## src/rtl/data_mem_ctrl.sv

```systemverilog
// -----------------------------------------------------------------------------
// data_mem_ctrl
//
// Multi-cycle data-memory access controller that sits behind a single-cycle
// datapath. The ALU result is used as the byte address, the store operand as
// the write data, and the decoded memread/memwrite strobes as the request.
// The controller drives a request/acknowledge bus and returns load data to
// the memtoreg mux. stall holds the PC and the register-file write until the
// access has completed.
//
// Ports
//   clk         system clock, rising edge
//   reset       asynchronous, active-low reset
//   memread     load requested by the current instruction
//   memwrite    store requested by the current instruction (wins over memread)
//   addr        byte address (ALU result)
//   writedata   store data
//   readdata    registered load data
//   stall       combinational; high while a requested access is incomplete
//   bus_req     registered bus request
//   bus_we      registered bus write enable (1 = write)
//   bus_addr    registered word address, low two bits forced to zero
//   bus_wdata   registered bus write data
//   bus_rdata   bus read data, valid in the bus_ack cycle
//   bus_ack     single-cycle completion pulse from the bus
//   err_timeout sticky; a bus access timed out
//   err_align   sticky; a misaligned access was attempted
//
// Parameters
//   TIMEOUT     BUSY cycles to wait for bus_ack before aborting (1..255)
//   ERR_DATA    value returned on readdata for a timed-out read
// -----------------------------------------------------------------------------
module data_mem_ctrl #(
  parameter int unsigned TIMEOUT  = 15,
  parameter logic [31:0] ERR_DATA = 32'hDEADBEEF
) (
  input  logic        clk,
  input  logic        reset,
  input  logic        memread,
  input  logic        memwrite,
  input  logic [31:0] addr,
  input  logic [31:0] writedata,
  output logic [31:0] readdata,
  output logic        stall,
  output logic        bus_req,
  output logic        bus_we,
  output logic [31:0] bus_addr,
  output logic [31:0] bus_wdata,
  input  logic [31:0] bus_rdata,
  input  logic        bus_ack,
  output logic        err_timeout,
  output logic        err_align
);

  typedef enum logic [1:0] {
    ST_IDLE = 2'd0,
    ST_BUSY = 2'd1,
    ST_DONE = 2'd2
  } state_e;

  // Last counter value before the access is abandoned. The counter starts at
  // zero on the first BUSY cycle, so TIMEOUT BUSY cycles end at TIMEOUT-1.
  localparam logic [7:0] CNT_LAST = 8'(TIMEOUT - 1);

  state_e      state_q,       state_d;
  logic [7:0]  cnt_q,         cnt_d;
  logic        bus_req_q,     bus_req_d;
  logic        bus_we_q,      bus_we_d;
  logic [31:0] bus_addr_q,    bus_addr_d;
  logic [31:0] bus_wdata_q,   bus_wdata_d;
  logic [31:0] readdata_q,    readdata_d;
  logic        err_timeout_q, err_timeout_d;
  logic        err_align_q,   err_align_d;

  logic        access_req;
  logic        aligned;

  assign access_req = memread | memwrite;
  assign aligned    = (addr[1:0] == 2'b00);

  // The core commits on the DONE edge, so stall drops there even though the
  // request strobes are still present.
  assign stall = access_req & (state_q != ST_DONE);

  // ---------------------------------------------------------------------------
  // Next-state and next-output logic
  // ---------------------------------------------------------------------------
  always_comb begin
    // NOTE: every signal written here gets a default first; a path that left
    // one unassigned would infer a latch.
    state_d       = state_q;
    cnt_d         = cnt_q;
    bus_req_d     = bus_req_q;
    bus_we_d      = bus_we_q;
    bus_addr_d    = bus_addr_q;
    bus_wdata_d   = bus_wdata_q;
    readdata_d    = readdata_q;
    err_timeout_d = err_timeout_q;
    err_align_d   = err_align_q;

    unique case (state_q)
      ST_IDLE: begin
        // A stray bus_ack here is ignored: only the request strobes matter.
        if (access_req) begin
          if (aligned) begin
            bus_req_d   = 1'b1;
            // A simultaneous load and store is performed as a store.
            bus_we_d    = memwrite;
            bus_addr_d  = {addr[31:2], 2'b00};
            bus_wdata_d = writedata;
            cnt_d       = 8'd0;
            state_d     = ST_BUSY;
          end else begin
            // Misaligned: never touch the bus, finish in one stalled cycle.
            err_align_d = 1'b1;
            if (!memwrite) begin
              readdata_d = 32'd0;
            end
            state_d = ST_DONE;
          end
        end
      end

      ST_BUSY: begin
        cnt_d = cnt_q + 8'd1;
        // The ack is tested first so that an ack in the final timeout cycle
        // completes normally with no error.
        if (bus_ack) begin
          if (!bus_we_q) begin
            readdata_d = bus_rdata;
          end
          bus_req_d = 1'b0;
          state_d   = ST_DONE;
        end else if (cnt_q == CNT_LAST) begin
          bus_req_d     = 1'b0;
          err_timeout_d = 1'b1;
          if (!bus_we_q) begin
            readdata_d = ERR_DATA;
          end
          state_d = ST_DONE;
        end
      end

      ST_DONE: begin
        // One unstalled cycle for the core to commit, then accept the next
        // request in IDLE.
        state_d = ST_IDLE;
      end

      default: begin
        state_d = ST_IDLE;
      end
    endcase
  end

  // ---------------------------------------------------------------------------
  // State registers
  // ---------------------------------------------------------------------------
  // NOTE: sequential state uses non-blocking assignments so every flop samples
  // the values from before the edge, independent of statement order.
  always_ff @(posedge clk or negedge reset) begin
    if (!reset) begin
      state_q       <= ST_IDLE;
      cnt_q         <= 8'd0;
      bus_req_q     <= 1'b0;
      bus_we_q      <= 1'b0;
      bus_addr_q    <= 32'd0;
      bus_wdata_q   <= 32'd0;
      readdata_q    <= 32'd0;
      err_timeout_q <= 1'b0;
      err_align_q   <= 1'b0;
    end else begin
      state_q       <= state_d;
      cnt_q         <= cnt_d;
      bus_req_q     <= bus_req_d;
      bus_we_q      <= bus_we_d;
      bus_addr_q    <= bus_addr_d;
      bus_wdata_q   <= bus_wdata_d;
      readdata_q    <= readdata_d;
      err_timeout_q <= err_timeout_d;
      err_align_q   <= err_align_d;
    end
  end

  assign readdata    = readdata_q;
  assign bus_req     = bus_req_q;
  assign bus_we      = bus_we_q;
  assign bus_addr    = bus_addr_q;
  assign bus_wdata   = bus_wdata_q;
  assign err_timeout = err_timeout_q;
  assign err_align   = err_align_q;

endmodule
```

## config.mk

```make
export PLATFORM = ihp-sg13g2
export DESIGN_NAME = data_mem_ctrl
export DESIGN_NICKNAME = d
export VERILOG_FILES = /design/src/rtl/data_mem_ctrl.sv
export SDC_FILE = /design/constraint.sdc
export NUM_CORES = 1
export LEC_CHECK = 0
export ABC_AREA = 0
export BUFFER_PORTS_ARGS = -buffer_cell sg13g2_buf_2
export CAP_MARGIN = 5
export CORE_AREA = 20 20 178 181
export DETAILED_ROUTE_END_ITERATION = 7
export DIE_AREA = 0 0 198 201
export PLACE_DENSITY = 0.68
export SLEW_MARGIN = 15
export SYNTH_ARGS = -nofsm -noshare
export SYNTH_HDL_FRONTEND = slang
export SYNTH_SLANG_ARGS = --single-unit
```

## constraint.sdc

```tcl
create_clock -name clk -period 3.4 [get_ports clk]
set_input_delay 0.17 -clock clk [delete_from_list [all_inputs] [get_ports clk]]
set_output_delay 0.17 -clock clk [all_outputs]
set_load 0.05 [all_outputs]
```

## ihp-sg13g2_excerpts/config.mk

```make
# Excerpt of ihp-sg13g2/config.mk
# The design's config.mk overrides what is set with ?=.
export DONT_USE_CELLS += \
sg13g2_lgcp_1 \
sg13g2_sighold \
sg13g2_slgcp_1 \
sg13g2_dfrbp_2
export IO_PLACER_V ?= Metal2
export IO_PLACER_H ?= Metal3
export CORE_MARGIN ?= 17.5
export PLACE_DENSITY ?= 0.65
export MIN_ROUTING_LAYER    ?= Metal2
export MAX_ROUTING_LAYER    ?= Metal5
```

## ihp-sg13g2_excerpts/tech.lef

```lef
# Excerpt of ihp-sg13g2/lef/sg13g2_tech.lef
LAYER Metal2
  TYPE ROUTING ;
  DIRECTION VERTICAL ;
  PITCH 0.48 ;
  WIDTH 0.20 ;
END Metal2
LAYER Metal3
  TYPE ROUTING ;
  DIRECTION HORIZONTAL ;
  PITCH 0.42 ;
  WIDTH 0.20 ;
END Metal3
LAYER Metal4
  TYPE ROUTING ;
  DIRECTION VERTICAL ;
  PITCH 0.48 ;
  WIDTH 0.20 ;
END Metal4
LAYER Metal5
  TYPE ROUTING ;
  DIRECTION HORIZONTAL ;
  PITCH 0.42 ;
  WIDTH 0.20 ;
END Metal5
# Excerpt of ihp-sg13g2/lef/sg13g2_stdcell.lef
SITE CoreSite
  CLASS CORE ;
  SIZE 0.48 BY 3.78 ;
END CoreSite
```

## ihp-sg13g2_excerpts/setRC.tcl

```tcl
# Excerpt of ihp-sg13g2/setRC.tcl
# Resistance in kohm and capacitance in pF, per um of wire. Final timing uses extracted values instead.
set_layer_rc -layer Metal2 -resistance 2.53519E-03 -capacitance 1.69121E-04
set_layer_rc -layer Metal3 -resistance 1.54329E-03 -capacitance 1.82832E-04
set_layer_rc -layer Metal4 -resistance 6.31424E-04 -capacitance 1.66454E-04
set_layer_rc -layer Metal5 -resistance 6.84051E-04 -capacitance 8.57431E-05
set_wire_rc -signal -resistance 2.07259E-03 -capacitance 1.73072E-04
set_wire_rc -clock -resistance 2.48603E-03 -capacitance 1.44812E-04
```

## ihp-sg13g2_excerpts/cells.lib

```liberty
/* Excerpt of the cell library that the flow read, with its values unchanged. It holds, for a
   selection of cell families, the type with the most total area after synthesis (run 1). Some cells
   of the worst setup path after synthesis (run 1) are included. Delay tables are given for some
   arcs of that path, cut to the rows and columns near its slews and loads. Of an arc's conditions,
   only those that set its delay on the path are kept. Further tables are examples, with their first
   few index points only. Everything else is left out. */
/* ihp-sg13g2/lib/sg13g2_stdcell_typ_1p20V_25C.lib */
library (sg13g2_stdcell_typ_1p20V_25C) {
  delay_model : table_lookup;
  capacitive_load_unit (1,pf);
  leakage_power_unit : "1pW";
  time_unit : "1ns";
  voltage_unit : "1V";
  nom_temperature : 25;
  nom_voltage : 1.2;
  operating_conditions (sg13g2_stdcell_typ_1p20V_25C) {
    process : 1;
    temperature : 25;
    voltage : 1.2;
  }
  power_lut_template (POWER_7x7ds1) {
    variable_1 : input_transition_time;
    variable_2 : total_output_net_capacitance;
  }
  lu_table_template (TIMING_DELAY_7x7ds1) {
    variable_1 : input_net_transition;
    variable_2 : total_output_net_capacitance;
  }
  power_lut_template (passive_POWER_7x1ds1) {
    variable_1 : input_transition_time;
  }
  cell (sg13g2_and2_1) {
    area : 9.072;
    pin (X) {
      direction : "output";
      function : "(A*B)";
      timing () {
        related_pin : "B";
        timing_sense : positive_unate;
        timing_type : combinational;
        cell_rise (TIMING_DELAY_7x7ds1) {
          index_1 ("0.0966, 0.174");
          index_2 ("0.001, 0.0234");
          values ( \
            "0.101782, 0.171414", \
            "0.12286, 0.19369" \
          );
        }
      }
    }
    pin (A) {
      direction : "input";
      capacitance : 0.00254256;
      rise_capacitance : 0.00254437;
      fall_capacitance : 0.00254074;
    }
    pin (B) {
      direction : "input";
      capacitance : 0.00253612;
      rise_capacitance : 0.0025895;
      fall_capacitance : 0.00248274;
    }
  }
  cell (sg13g2_buf_8) {
    area : 23.5872;
    cell_leakage_power : 692.69;
    pin (X) {
      direction : "output";
      function : "A";
      timing () {
        related_pin : "A";
        timing_sense : positive_unate;
        timing_type : combinational;
        cell_rise (TIMING_DELAY_7x7ds1) {
          index_1 ("0.0186, 0.0966");
          index_2 ("0.001, 0.1872");
          values ( \
            "0.0558704, 0.128711", \
            "0.0936785, 0.167695" \
          );
        }
        cell_fall (TIMING_DELAY_7x7ds1) {
          index_1 ("0.0186, 0.0966");
          index_2 ("0.001, 0.1872, 0.312");
          values ( \
            "0.0630408, 0.128584, 0.164302", \
            "0.100198, 0.166951, 0.202729" \
          );
        }
      }
    }
    pin (A) {
      direction : "input";
      capacitance : 0.00856578;
      rise_capacitance : 0.00870885;
      fall_capacitance : 0.00842272;
    }
  }
  cell (sg13g2_dfrbpq_1) {
    area : 48.9888;
    cell_leakage_power : 510.516;
    pin (Q) {
      direction : "output";
      function : "IQ";
      timing () {
        related_pin : "CLK";
        timing_sense : non_unate;
        timing_type : rising_edge;
        cell_fall (TIMING_DELAY_7x7ds1) {
          index_1 ("0.0186, 0.0966, 0.174");
          index_2 ("0.001, 0.0234");
          values ( \
            "0.154285, 0.209118", \
            "0.191894, 0.246853", \
            "0.217177, 0.272107" \
          );
        }
      }
    }
    pin (CLK) {
      direction : "input";
      capacitance : 0.00276968;
      rise_capacitance : 0.00296935;
      fall_capacitance : 0.00253673;
      internal_power () {
        rise_power (passive_POWER_7x1ds1) {
          index_1 ("0.0186, 0.0966, 0.174");
          values ( \
            "0.0110468, 0.0106605, 0.0106869" \
          );
        }
      }
    }
    pin (D) {
      direction : "input";
      capacitance : 0.00141962;
      rise_capacitance : 0.00140953;
      fall_capacitance : 0.00142972;
    }
    pin (RESET_B) {
      direction : "input";
      capacitance : 0.00508666;
      rise_capacitance : 0.00509659;
      fall_capacitance : 0.00507838;
    }
    ff (IQ,IQN) {
      clear : "RESET_B'";
      clocked_on : "CLK";
      next_state : "D";
    }
  }
  cell (sg13g2_mux2_1) {
    area : 18.144;
    cell_leakage_power : 246.339;
    pin (X) {
      direction : "output";
      function : "(!S*A0)+(S*A1)";
      timing () {
        related_pin : "S";
        timing_sense : negative_unate;
        timing_type : combinational;
        when : "(A0 * !A1)";
        cell_fall (TIMING_DELAY_7x7ds1) {
          index_1 ("0.0186, 0.0966, 0.174");
          index_2 ("0.001, 0.0234");
          values ( \
            "0.138607, 0.204684", \
            "0.171992, 0.237997", \
            "0.193266, 0.259153" \
          );
        }
      }
      internal_power () {
        related_pin : "S";
        rise_power (POWER_7x7ds1) {
          index_1 ("0.0186, 0.0966");
          index_2 ("0.001, 0.0234");
          values ( \
            "0.00907677, 0.00945737", \
            "0.00898543, 0.00934673" \
          );
        }
      }
    }
    pin (A0) {
      direction : "input";
      capacitance : 0.00278055;
      rise_capacitance : 0.00282301;
      fall_capacitance : 0.00273808;
    }
    pin (A1) {
      direction : "input";
      capacitance : 0.00288461;
      rise_capacitance : 0.0029269;
      fall_capacitance : 0.00284232;
    }
    pin (S) {
      direction : "input";
      capacitance : 0.00505031;
      rise_capacitance : 0.00509659;
      fall_capacitance : 0.00500403;
    }
  }
  cell (sg13g2_nor4_2) {
    area : 21.7728;
    pin (Y) {
      direction : "output";
      function : "!(A+B+C+D)";
      timing () {
        related_pin : "A";
        timing_sense : negative_unate;
        timing_type : combinational;
        cell_rise (TIMING_DELAY_7x7ds1) {
          index_1 ("0.0186, 0.0966, 0.174");
          index_2 ("0.001, 0.0468");
          values ( \
            "0.111204, 0.386114", \
            "0.13666, 0.41212", \
            "0.153314, 0.431654" \
          );
        }
      }
    }
    pin (A) {
      direction : "input";
      capacitance : 0.00575888;
      rise_capacitance : 0.00569235;
      fall_capacitance : 0.0058254;
    }
    pin (B) {
      direction : "input";
      capacitance : 0.00571716;
      rise_capacitance : 0.00569981;
      fall_capacitance : 0.0057345;
    }
    pin (C) {
      direction : "input";
      capacitance : 0.00567206;
      rise_capacitance : 0.00570015;
      fall_capacitance : 0.00564397;
    }
    pin (D) {
      direction : "input";
      capacitance : 0.00553397;
      rise_capacitance : 0.00571868;
      fall_capacitance : 0.00534926;
    }
  }
}
```

# Word level (Yosys, flattened, before mapping)

Cells that the tools add are included.

Flip-flop bits (word level): 108
Bits in latches: 0
Memory bits (writable): 0
Memory bits (read-only): 0
Bits of input ports: 101
Output and inout port bits: 101
Word-level logic and storage cells: 54
Memories: 0

Add/subtract/negate cells: 1
Multipliers: 0
Div/mod/pow operators: 0
$lt $le $gt $ge: 0
Eq/ne operators: 9
Shift-type cells: 0
Muxes and demuxes: 21
Bitwise gates (word level): 4
Reduce and logical (&&, ||, !) cells: 10

Operator list:

| operator              | number |
|---|---|
| $mux W32              | 7 |
| $pmux W32 S2          | 1 |
| $mux W8               | 2 |
| $pmux W8 S2           | 1 |
| $ne A2 B2 Y1 const B  | 6 |
| $reduce_and A3 Y1     | 4 |
| $add A8 B1 Y8 const B | 1 |
| $eq A8 B4 Y1 const B  | 1 |
| $mux W2               | 4 |
| $reduce_and A6 Y1     | 1 |
| $logic_not A2 Y1      | 2 |
| $mux W1               | 4 |
| $pmux W2 S2           | 1 |
| $reduce_and A4 Y1     | 1 |
| $ne A3 B3 Y1 const B  | 1 |
| $eq A2 B1 Y1 const B  | 1 |
| $not A1 Y1            | 2 |
| $pmux W1 S2           | 1 |
| $reduce_and A2 Y1     | 1 |
| $reduce_bool A2 Y1    | 1 |
| $and A1 B1 Y1         | 1 |
| $or A1 B1 Y1          | 1 |

# Longest topological paths before layout

Gate-level depths: netlist (run 1).

Depth in word-level cells: 4
Mapped depth: 7

# Worst setup path before layout (run 1)

No wires, ideal clock.

Path kind: register -> register
From: register state_q[0]
To: register bus_addr_q[17] (netlist: bus_addr[17])
Library setup time: 0.123 ns
Arrival: 0.961 ns
Setup slack: 2.315 ns
Cell stages (with the launch flop): 8
Period minus slack after synthesis: 1.085 ns
Cells stage by stage: dfrbpq_1 > buf_8 > nor4_2 > and2_1 > buf_8 > buf_16 > buf_8 > mux2_1

Word-level cells in the longest chain between the ends: 2

Ends and longest elaborated chain:

| element                            | RTL line | RTL |
|---|---|---|
| from (decl)                        | 65       | `state_e state_q, state_d;` |
| from (signal assigned)             | 173      | `state_q <= state_d;` |
| $logic_not A2 Y1                   | 101      | `unique case (state_q)` |
| $reduce_and A3 Y1 (no source line) | --       |  |
| to (signal assigned)               | 177      | `bus_addr_q <= bus_addr_d;` |
| to (decl)                          | 69       | `logic [31:0] bus_addr_q, bus_addr_d;` |

No other way between the ends.
A chain may end at the register's enable or synchronous reset.

# Worst setup path in the final report (run 1)

From: register state_q[1]
To: register readdata_q[1] (netlist: readdata[1])

Word-level cells in the longest chain between the ends: 3

Ends and longest elaborated chain:

| element                                                     | RTL line | RTL |
|---|---|---|
| $eq A2 B1 Y1 or $logic_not A2 Y1 (tied branches)            | 101      |  |
| $ne A3 B3 Y1 (no source line), or another cell as far along | --       |  |
| $reduce_and A6 Y1 (no source line)                          | --       |  |
| to (signal assigned)                                        | 179      | `readdata_q <= readdata_d;` |
| to (decl)                                                   | 71       | `logic [31:0] readdata_q, readdata_d;` |

Several ways; a longest one is shown, not always the timed one.

# The excerpt's cells in the synthesized netlist (run 1)

Cells by type:

| cell type        | number | area (µm²) |
|---|---|---|
| dfrbpq_1         | 108    | 5290.8 |
| mux2_1           | 96     | 1741.8 |
| buf_8            | 12     | 283.0 |
| and2_1           | 13     | 117.9 |
| nor4_2           | 2      | 43.5 |
| other types (23) | 123    | 1063.2 |
| total            | 354    | 8540.3 |

# Slew, load and delay along the worst setup path after synthesis (run 1)

No wires, ideal clock.

Path kind: register -> register
Launch clock arrival: 0.0000 ns

Arcs:

| cell type | arc    | edges      | input transition (ns) | output load (pF) | arc delay (ns) | output arrival (ns) |
|---|---|---|---|---|---|---|
| dfrbpq_1  | CLK->Q | rise->fall | 0.0000                | 0.0084           | 0.1635         | 0.1635 |
| buf_8     | A->X   | fall->fall | 0.0358                | 0.0286           | 0.0810         | 0.2445 |
| nor4_2    | A->Y   | fall->rise | 0.0268                | 0.0119           | 0.1795         | 0.4240 |
| and2_1    | B->X   | rise->rise | 0.1608                | 0.0087           | 0.1436         | 0.5675 |
| buf_8     | A->X   | rise->rise | 0.0513                | 0.0435           | 0.0884         | 0.6560 |
| buf_16    | A->X   | rise->rise | 0.0362                | 0.0597           | 0.0761         | 0.7321 |
| buf_8     | A->X   | rise->rise | 0.0295                | 0.0510           | 0.0807         | 0.8128 |
| mux2_1    | S->X   | rise->fall | 0.0389                | 0.0014           | 0.1486         | 0.9614 |

Arrival: 0.9614 ns
Required time: 3.2766 ns
Setup slack: 2.3152 ns

==> metrics list, run 1 <==
- In this run, placement finished with an instance count of approximately 570.
* Leading post-synthesis cells by cell area: sg13g2_dfrbpq_1 (62%), sg13g2_mux2_1 (20%), sg13g2_buf_8 (3.3%)
* Result of the run: finished with violations
* Count of input and output buffers: 199
* Placement Cell Area: 0.01025 mm2
* Fraction of Metal4 tracks used by global routing: 0.1252%
* Most common cell after layout, fill and taps aside: sg13g2_buf_2
- Count of state elements after synthesis: 108
* Worst-Margin Slew: 0.6055 ns
* Synthesized cell area: 0.008540 mm2
- On the final layout, the worst hold slack is 0.05186 ns.
- Setup repair after global routing left no endpoint under its margin.
* Clock Root Buffer: sg13g2_buf_8
- The setup path with the least slack is of type flop to flop.
- Setup crit end kind: flop
* Peak Freq: 587.4 MHz
- Core Box Area: 0.02440 mm2
* Worst setup margin: 1.698 ns
* Metal2 routing resource usage after global routing: 15.57%
- Setup violations remaining at the end of the flow were counted as 0.
- R2R Setup Slk: 1.70 ns
* Shortest clock period the worst path allows after layout: between 1.5 and 2 ns
* Count of antenna diodes in the layout: 0
- STA puts the critical path data arrival time at 1.88 ns.
* Post-route standard cell area excluding fillers: ~0.011 mm2
- The design draws 4.813 mW.
- Routed length per placed instance: 31.94 um
- In this run, the number of DRC markers left after iteration 0 of detailed routing was 95.
- Clock-pin slew was measured on the worst setup and hold paths at about 0.030 ns.
- For this run the aggregate overflow at the end of global routing stands at 0.
- The synthesized design devotes to its leading area cell type 61.95% of total area.
- Synthesized instance count: 354
- Number of CTS-inserted buffers: 17
- The share of the Yosys chip area taken by registers is 61.95%.
* CTS hold repair buffers: 0
- After legalization and detailed placement, the total HPWL measured 15.78 mm.
- Number of antenna violations at the first check in global routing: 0
* Number of rows in the core area: 41
* TritonCTS clock tree: built
- At the end of the flow the core is filled with cells to 45.17%.
- Iteration count of the initial detailed-routing pass: 4
* Path category of the worst min-delay check: primary input to flop
* Final hold violations: 0
- Summed over all failing endpoints, the final setup total negative slack is 0 ns.
- After the last flow step, the layout net total stands at 693.
- Post-CTS repair changed the size of 0 cells.
* Final max-slew violation count: 0
- Total clock sinks: 108
- Sequential Area: between 0.005 and 0.006 mm2
- Timing analysis after detailed placement gives a worst setup slack of 1.672 ns.
* Maximum number of pins on one net before global-route repair: 17
* Max_slew headroom: 75.85%
* Die area: 0.03980 mm2
- At the end of routability-driven placement, the weighted congestion stood at around 0.58.
- Endpoint required time on the critical path: around 3.6 ns
* Ratio of cells with drive above 1 in the final layout: 37.21%
- Wire length reported by the detailed router: 18.97 mm
* Tapcell Cnt: 0
- Die Y: ~200 um
- For this design the ratio of total power to cell area is 436.7 mW/mm2.
- The average instance in the mapped netlist occupies around 24 um2.
- Once the floorplan was initialized, standard cells occupied 35.00% of the core.
- Post-CTS Setup Repair Bufs: 0
* Boundary Pins: 202
* Peak VDD IR: 0.004278 V
- Summed over all cells, the static leakage comes to slightly above 900 nW.
- The number of max-fanout violations in the final report is 1.
* Layer carrying the most global-route usage: Metal2
* Post-route antenna net violation count: 0
- Area growth from synthesis to layout: 29.06%
* Clock latency of the later-clocked register in the worst-skew pair: 0.31 ns
* Detailed-route via count: 3,275
- Failing checks: max-fanout violations
- Worst setup SP type: flop
- Global-route usage over all layers: 6.403%
* Deepest level of the CTS H-tree: 4
* GR Layer Usage Metal3: 10.53%
- The floorplan step set the die width to between 150 and 200 um.
* Vias per inst: 5.513
- Count of different cell masters after synthesis: 28
- First-pass GRT wire length: 27.87 mm
- Leading area contributor after synthesis: sg13g2_dfrbpq_1
- The number of global-route vias before repair came to 3,747.
- In the routed design, unresolved DRC markers number 0.
- The tool flagged a number of max-cap violations equal to 0.
- Warnings from Yosys: 1
* Final period util: 50.07%
- Top library cells by usage in the layout, fill and taps aside: sg13g2_buf_2 (200), sg13g2_dfrbpq_1 (108), sg13g2_mux2_1 (96)
- Layout Skew: about 0.012 ns
* Area of combinational cells with multiple inputs: 0.002665 mm2
- Post-Layout Cell Count: 594
* Maximum fanout encountered on the critical timing path: 8
- The filler cells instantiated in the layout total 1,395.
- Clock buffer depth: 2
[worst max-delay path, cell delays in order (launching register included)]
cell and delay [ns]:
sg13g2_dfrbpq_1 0.21, sg13g2_buf_1 0.19, sg13g2_nor3_1 0.11, sg13g2_a221oi_1 0.53
sg13g2_buf_1 0.33, sg13g2_mux2_1 0.22
[registers in the layout, indices dropped and copies added (netlist names)]
signal,count
bus_addr,30
bus_req,1
bus_wdata,32
bus_we,1
cnt_q,8
err_align,1
err_timeout,1
readdata,32
state_q,2
[synth_stat cells]
library cell,number
sg13g2_or4_1,1
sg13g2_nor4_2,2
sg13g2_nand4_1,1
sg13g2_and3_1,1
sg13g2_nand3_1,3
sg13g2_mux2_1,96
sg13g2_a22oi_1,1
sg13g2_a21oi_1,31
sg13g2_nor2b_1,1
sg13g2_a21o_1,3
sg13g2_or2_1,2
sg13g2_nor3_1,7
sg13g2_inv_1,31
sg13g2_buf_16,1
sg13g2_buf_1,9
sg13g2_a221oi_1,1
sg13g2_buf_8,12
sg13g2_or3_1,5
sg13g2_and2_1,13
sg13g2_and4_2,1
sg13g2_a21oi_2,1
sg13g2_nand2_1,6
sg13g2_nor2_1,7
sg13g2_dfrbpq_1,108
sg13g2_tielo,1
sg13g2_o21ai_1,7
sg13g2_buf_4,1
sg13g2_nand2b_1,1
[cells by family (layout without fill, tap and decap cells)]
| family | count (synthesis) | count (layout) | share of synthesized area [%] |
|---|---|---|---|
| mux | 96 | 96 | 20.40 |
| flops | 108 | 108 | 61.95 |
| simple gates | 51 | 51 | 5.864 |
| other cells | 1 | 2 | 0.08498 |
| compound gates | 44 | 44 | 4.950 |
| buf+inv | 54 | 293 | 6.756 |
[where the power goes]
group,switching [mW],total (mW),internal (mW)
combinational,0.898,1.36,0.459
sequential,0.140,2.39,2.25
clock,0.355,1.06,0.708
[layer usage]
metal	routed length, um	vias to the layer above
Metal4	138	0
Metal3	8650	28
Metal5	0	-
Metal1	-	1769
Metal2	10190	1478
[path summary, 6_finish.rpt]
kind                               from  depth (start not counted)       endpoint
max                          state_q[1]                          5    readdata[1]
min                        writedata[7]                          2   bus_wdata[7]
max reg2reg                  state_q[1]                          5    readdata[1]
min reg2reg                   err_align                          1      err_align
max in group asynchronous         reset                          5  bus_wdata[11]
min in group asynchronous         reset                          1    readdata[0]
[layout make-up]
class	count	area share, %
flip-flops and latches	108	48.00
multi-input cells	191	24.18
repair buffers	241	19.16
clock buffers	17	6.798
inverters	31	1.531
clock inverters	4	0.1975
tie cells	2	0.1317
No activity file was read; power rests on OpenSTA's default activity.
==> run 2: changes to the inputs <==
Settings changed: ABC_AREA 0 to 1, CORE_AREA 20 20 178 181 to 20 20 177 180, DIE_AREA 0 0 198 201 to 0 0 197 200.
Clock period 3.4 ns to 1.75 ns, I/O delays scaled along.
==> metrics list, run 2 <==
* Result of the run: finished with violations
* Most frequent CP cell: sg13g2_buf_2
- Seq/Total Area, Yosys: 62.68% (+0.73 points)
- The number of vias after detailed routing was 4,007 (+22%).
- The final number of setup-violating endpoints came to 0 (unchanged).
- The wire length of the first global-routing pass was 31.54 mm (+13%).
- The die width was 197 um (-0.51%).
- The maximum number of pins on one net before global-route repair is 17 (unchanged).
- Peak VDD IR: 0.01694 V (+300%)
* Synthesized instance count: 428 (+21%)
* Die Y: 200 um (-0.50%)
* Number of CTS-inserted buffers: 17 (unchanged)
* Cell with the biggest individual delay on the critical path: sg13g2_nor2_2
- The aggregate negative setup slack came to 0 ns (unchanged).
- Final GP Congestion: 0.5876 (+1.1%)
- Synthesized cell area: 0.008441 mm2 (-1.2%)
- Ratio of total power to cell area: 872.3 mW/mm2 (+100%)
- The overall power of the completed layout was 10.70 mW (+120%).
* Iteration-0 DRC Markers: 142 (+49%)
* Register clock-pin slew on the reported worst setup and hold paths: 0.03 ns (about the same)
- Final period util: 78.37% (+28 points)
* Synth Flop Type: sg13g2_dfrbpq_1
- Failing checks: max-fanout violations
- Area growth from synthesis to layout: 45.31%
- Post-Layout Cell Count: 742 (+25%)
- Instance count after placement with tap cells included: 658 (+15%)
- Boundary Pins: 202 (unchanged)
- The library cells used most frequently in the layout, excluding fill and tap cells, are sg13g2_buf_2 (203), sg13g2_dfrbpq_1 (108), sg13g2_nand2_1 (83).
- Global-route usage over all layers: 7.172% (+0.77 points)
- Count of cells resized by post-cts repair: 0 (unchanged)
- Vias per inst: 5.400 (-2.1%)
- Cell Chain, Critical Path: nor2_1, nand3_1, nor2_2, buf_2, buf_2, mux2_1
- The final critical delay including setup and external delays is 1.371 ns (-0.3311 ns).
- Tapcell Cnt: 0 (unchanged)
* Iteration count of the initial detailed-routing pass: 4 (unchanged)
- sg13g2_dfrbpq_1 is the most common cell in the netlist.
* Max_slew headroom: 86.05% (+10 points)
- The worst-path maximum fanout is 8 (unchanged).
* Max-fanout violation count: 1 (unchanged)
- The final design area excluding fillers is 0.01227 mm2 (+11%).
- The number of diodes added for antenna fixing was 0 (unchanged).
- The CTS sink count is 108 (unchanged).
- The insertion delay of the later-clocked pin in the worst-skew pair came to 0.30 ns (about the same).
- Worst-Margin Slew: 0.3497 ns (-0.2558 ns)
- TritonCTS clock tree: built
- STA classifies the critical path endpoint as a flop.
- The number of remaining DRC errors was 0 (unchanged).
* RSZ-0062 raised after global routing: no
- Final hold violations: 0 (unchanged)
- The worst setup path is launched from a flop.
* Die area: 0.03940 mm2 (-1.0%)
* Peak Freq: 729.2 MHz (+24%)
* Ratio of cells with drive above 1 in the final layout: 30.32% (-6.9 points)
* Delay of the slowest cell on the worst path: 0.22 ns (-0.31 ns)
- The CTS H-tree depth came to 4 (unchanged).
- Cell class contributing the biggest share of worst-path delay: simple AND/OR/NAND/NOR gates
- Final net count: 841 (+21%)
- The number of global-route vias before repair came to 4,279 (+14%).
- The initial antenna violation count is 0 (unchanged).
- The HPWL reported at the end of detailed placement came to 16.23 mm (+2.8%).
* Clock Root Buffer: sg13g2_buf_8
- Endpoint required time on the critical path: 1.93 ns (-1.65 ns)
- Total gr overflow: 0 (unchanged)
- The instance area after placement is 0.01047 mm2 (+2.1%).
- Wire length reported by the detailed router: 21.18 mm (+12%)
- The yosys synthesis warning count came to 1 (unchanged).
* Mapped Avg Cell Area: 19.72 um2 (-18%)
* Type of the worst setup path: flop to flop
- Count of state elements after synthesis: 108 (unchanged)
- The clock tree skew after final layout was 0.003693 ns (-0.008333 ns).
- The clock tree buffer depth was 2 (unchanged).
- The critical path data arrival time was 1.55 ns (-0.33 ns).
- sg13g2_dfrbpq_1 takes more of the synthesized area than any other cell.
* Number of max-cap violations: 0 (unchanged)
- Count of different cell masters after synthesis: 23 (-18%)
- The average routed wire per standard cell is 28.54 um (-11%).
- Yosys attributes the largest share of cell area to sg13g2_dfrbpq_1 (63%), sg13g2_mux2_1 (13%), sg13g2_nand2_1 (7.1%).
- Core Box Area: 0.02425 mm2 (-0.61%)
- The initial standard-cell utilization of the core is 34.80% (-0.20 points).
* Path category of the worst min-delay check: primary input to flop
- LEAKAGE: 860.7 nW (-6.5%)
* Final max-slew violation count: 0 (unchanged)
- Number of rows in the core area: 41 (unchanged)
* Buffering stage count on the worst path with inverters included: 2 (unchanged)
- Leading post-synthesis cells by instance count: sg13g2_dfrbpq_1 (108), sg13g2_nand2_1 (83), sg13g2_mux2_1 (62)
* Count of input and output buffers: 199 (unchanged)
* Most common cell after layout, fill and taps aside: sg13g2_buf_2
- The count of buffers added by post-CTS timing repair for setup is 0 (unchanged).
- Post-route antenna net violation count: 0 (unchanged)
- Area share of the largest cell type after synthesis: 62.68% (+0.73 points)
## run 2: what timing repair did
item,CTS,global route
setup endpoints to repair,0,0
hold buffers,63,0
hold endpoints to repair,63,0
## run 2: tightest hold or removal path, cell delays in order
cell	delay, ns
sg13g2_buf_2	0.06
sg13g2_nor2b_1	0.07
sg13g2_nand3_1	0.04
sg13g2_nand2_1	0.04
## run 2: stage by stage
| step | utilization (%) | setup slack, ns | hold WS (ns) |
|---|---|---|---|
| global placement | 43.15 | 0.3444 | 0.2757 |
| global route | 50.58 | 0.2114 | 0.01856 |
| detailed placement | 43.15 | 0.3384 | 0.2750 |
| finish | 50.58 | 0.3786 | 0.03302 |
| floorplan | - | 0.6615 | 0.1845 |
| CTS | 50.58 | 0.3412 | 0.01296 |
## run 2: area by class of cell
type                            count  area (um2)
Multi-Input combinational cell    254        2714
Inverter                           40       217.7
Fill cell                        1298       11990
Clock inverter                      4       21.77
Tie cell                            2       14.52
Timing Repair Buffer              317        3257
Clock buffer                       17       749.3
Sequential cell                   108        5291
## run 2: worst paths after layout
path,from,endpoint,slack (ns),cells after the start
setup / recovery,state_q[1],bus_addr[7],0.38,6
max in group asynchronous,reset,readdata[11],1.15,3
hold reg to reg,err_align,err_align,0.28,2
setup reg to reg,state_q[1],bus_addr[7],0.38,6
hold / removal,bus_rdata[4],readdata[4],0.03,4
min in group asynchronous,reset,bus_addr[11],0.06,1
## run 2: power breakdown
part / internal [mW] / total [mW] / switching (mW)
sequential: 4.71 / 5.05 / 0.347
combinational: 1.18 / 3.57 / 2.39
clock: 1.38 / 2.08 / 0.702
## run 2: cell families (layout without fill, tap and decap cells)
group	count (synthesis)	in the layout	share of synthesized area, %
other	1	2	0.08598
flip-flops	108	108	62.68
multiplexers	62	62	13.33
AO/OA/AOI/OAI	38	38	4.213
buffers and inverters	65	378	5.073
AND/OR/NAND/NOR	154	154	14.62
## run 2: per-layer routing
metal   part of all wire [%]  up-vias  global-route usage [%]  routed length, um
Metal5                     0        -                       0                  0
Metal4                   2.0        0                 0.09159                415
Metal2                    55     1835                   18.67              11630
Metal3                    43       61                   10.89               9135
Metal1                     -     2111                       -                  -
==> run 3: changes to the inputs <==
Settings changed: PLACE_DENSITY 0.68 to 0.7.
Clock period 1.75 ns to 1.15 ns, I/O delays scaled along.
==> metrics list, run 3 (synthesis gave the netlist of run 2 again) <==
- Type of the worst setup path: flop to flop
- The clock tree buffer depth was 2 (unchanged).
- The number of I/O port buffers came to 199 (unchanged).
* Most frequent CP cell: sg13g2_nand2_1
* Boundary Pins: 202 (unchanged)
* Number of rows in the core area: 41 (unchanged)
- Worst hold-check slack: 0.02062 ns (-0.01239 ns)
- The post-placement worst setup slack came to -0.04500 ns (-0.3834 ns).
- In this run the worst setup path begins at state_q[1].
* Finished Core Util: 55.76% (+5.2 points)
* Maximum number of pins on one net before global-route repair: 17 (unchanged)
* Layout Skew: 0.005453 ns (+0.001760 ns)
* Wire length reported by the detailed router: 22.96 mm (+8.4%)
- TritonCTS clock tree: built
- The number of tap cells inserted is 0 (unchanged).
* Iteration-0 DRC Markers: 215 (+51%)
* Worst-Margin Slew: 0.2447 ns (-0.1050 ns)
* Cell with the biggest individual delay on the critical path: sg13g2_dfrbpq_2
* Die area: 0.03940 mm2 (unchanged)
* Final hold violations: 0 (unchanged)
* Setup crit end kind: flop
- The number of maximum-capacitance violations came to 0 (unchanged).
- Setup repair after global routing could not meet its margin everywhere.
* Final net count: 897 (+6.7%)
- Result of the run: finished with violations
* Instance count after placement with tap cells included: 687 (+4.4%)
- The final cell count without fillers is 798 (+7.5%).
- Ratio of total power to cell area: 1268 mW/mm2 (+45%)
- Routed length per placed instance: 28.77 um (+0.78%)
- The share of cells above drive strength 1 was 39.60% (+9.3 points).
- In the layout the commonest cells are sg13g2_buf_2 (210), sg13g2_dfrbpq_1 (104), sg13g2_dlygate4sd3_1 (70).
- Placement Cell Area: 0.01097 mm2 (+4.8%)
* Post-route standard cell area excluding fillers: 0.01352 mm2 (+10%)
- Path category of the worst min-delay check: primary input to flop
* Clock latency of the later-clocked register in the worst-skew pair: 0.30 ns (about the same)
- Final GP Congestion: 0.5838 (-0.65%)
- The final number of setup-violating endpoints is 0 (unchanged).
- The number of diodes added for antenna fixing came to 0 (unchanged).
- The core area is 0.02425 mm2 (unchanged).
- Maximum fanout encountered on the critical timing path: 4 (-4)
* Deepest level of the CTS H-tree: 4 (unchanged)
* First-pass GRT wire length: 32.72 mm (+3.7%)
* Delay of the slowest cell on the worst path: 0.20 ns (-0.02 ns)
- The leakage power came to 809.8 nW (-5.9%).
- Startpoint of the worst hold path: bus_rdata[29]
- Detailed-route via count: 4,222 (+5.4%)
- Final max-slew violation count: 0 (unchanged)
- Most common cell after layout, fill and taps aside: sg13g2_buf_2
* Chip Width: 197 um (unchanged)
- Final HPWL DP: 16.56 mm (+2.0%)
- The die boundary height is 200 um (unchanged).
* Area growth from synthesis to layout: 60.21%
- The number of remaining DRC errors was 0 (unchanged).
* Iteration count of the initial detailed-routing pass: 4 (unchanged)
* Initial core utilization: 34.80% (unchanged)
- Vias per inst: 5.291 (-2.0%)
- STA classifies the critical path startpoint as a flop.
* Worst r2r src: state_q[1]
- The critical path data arrival time is 1.31 ns (-0.24 ns).
* Total gr overflow: 0 (unchanged)
- The CTS sink count was 108 (unchanged).
- Layout filler cell count: 1,226 (-5.5%)
* Shortest clock period the worst path allows after layout: 1.134 ns (-0.2377 ns)
- The global-route usage over all layers was 7.473% (+0.30 points).
- Endpoint required time on the critical path: 1.33 ns (-0.60 ns)
* Failing checks: max-fanout violations
- Number of CTS-inserted buffers: 17 (unchanged)
- The maximum resistive drop on vdd came to 0.01862 V (+9.9%).
* Number of antenna violations at the first check in global routing: 0 (unchanged)
- Peak Freq: 882.0 MHz (+21%)
- Number of global-route vias before repair: 4,380 (+2.4%)
* Max-fanout violation count: 1 (unchanged)
- Final period util: 98.59% (+20 points)
- The root buffer cell chosen for the clock tree is sg13g2_buf_8.
* Worst setup margin: 0.01626 ns (-0.3623 ns)
* Register clock-pin slew on the reported worst setup and hold paths: 0.03 ns (about the same)
* Cell Chain, Critical Path: inv_1, nand2_1, nor2_1, nor2b_2, nor3_2, nand2_2, buf_8, buf_1, nand2_1, nand2_1
* Max_slew headroom: 90.24% (+4.2 points)
- Post-route antenna net violation count: 0 (unchanged)
-- run 3: cell types whose count changed in the layout (fill, tap and decap cells not counted), sizes merged --
cell	change
buf	+49
dlygate4sd3	+7
-- run 3: metal layers --
metal,share of wire (%),wire length [um],global-route usage [%],up-vias
Metal1,-,-,-,2241
Metal2,57,13060,19.54,1918
Metal4,1.3,301,0,0
Metal3,42,9595,11.35,63
Metal5,0,0,0,-
-- run 3: worst paths after layout --
path / endpoint / slack, ns / cells after the start
setup / recovery: readdata[22] / 0.02 / 10
hold / removal: readdata[29] / 0.02 / 4
setup reg to reg: readdata[22] / 0.02 / 10
hold reg to reg: readdata[0] / 0.28 / 2
max in group asynchronous: bus_wdata[10] / 0.64 / 3
min in group asynchronous: readdata[12] / 0.06 / 1
-- run 3: where the power goes --
part	internal [mW]	switching [mW]	total, mW
Combinational	2.39	3.89	6.28
Sequential	7.17	0.556	7.73
Clock	2.09	1.05	3.14
Total	11.7	5.50	17.2
-- run 3: final cells by class --
| class | instances | area (um2) | share of cell area (%) |
|---|---|---|---|
| Sequential cell | 108 | 5298 | 39.18 |
| Clock buffer | 17 | 749.3 | 5.541 |
| Tie cell | 2 | 14.52 | 0.1073 |
| Multi-Input combinational cell | 254 | 2878 | 21.28 |
| Inverter | 40 | 223.2 | 1.650 |
| Timing Repair Buffer | 373 | 4338 | 32.08 |
| Clock inverter | 4 | 21.77 | 0.1610 |
-- run 3: stage by stage --
step           setup TNS [ns]  total power [mW]
6_report                    0             17.15
5_1_grt                -1.482             17.80
4_1_cts                     0             16.73
3_5_place_dp          -0.2694             13.37
3_3_place_gp                0             13.26
2_1_floorplan               0             11.22
-- run 3: timing repair --
item | 4_1_cts | 5_1_grt
hold buffers | 70 | 0
gates resized for setup | 4 | 82
endpoints found under the hold margin | 70 | 0
endpoints found under the setup margin | 20 | 80
pin swaps | 2 | 16
setup buffers | 0 | 20
-- run 3: critical path: cells and delay by family, from the launching register on --
kind	cells	cell delay [ns]
buffers and inverters	3	0.24
flip-flops	1	0.20
AND/OR/NAND/NOR	7	0.58
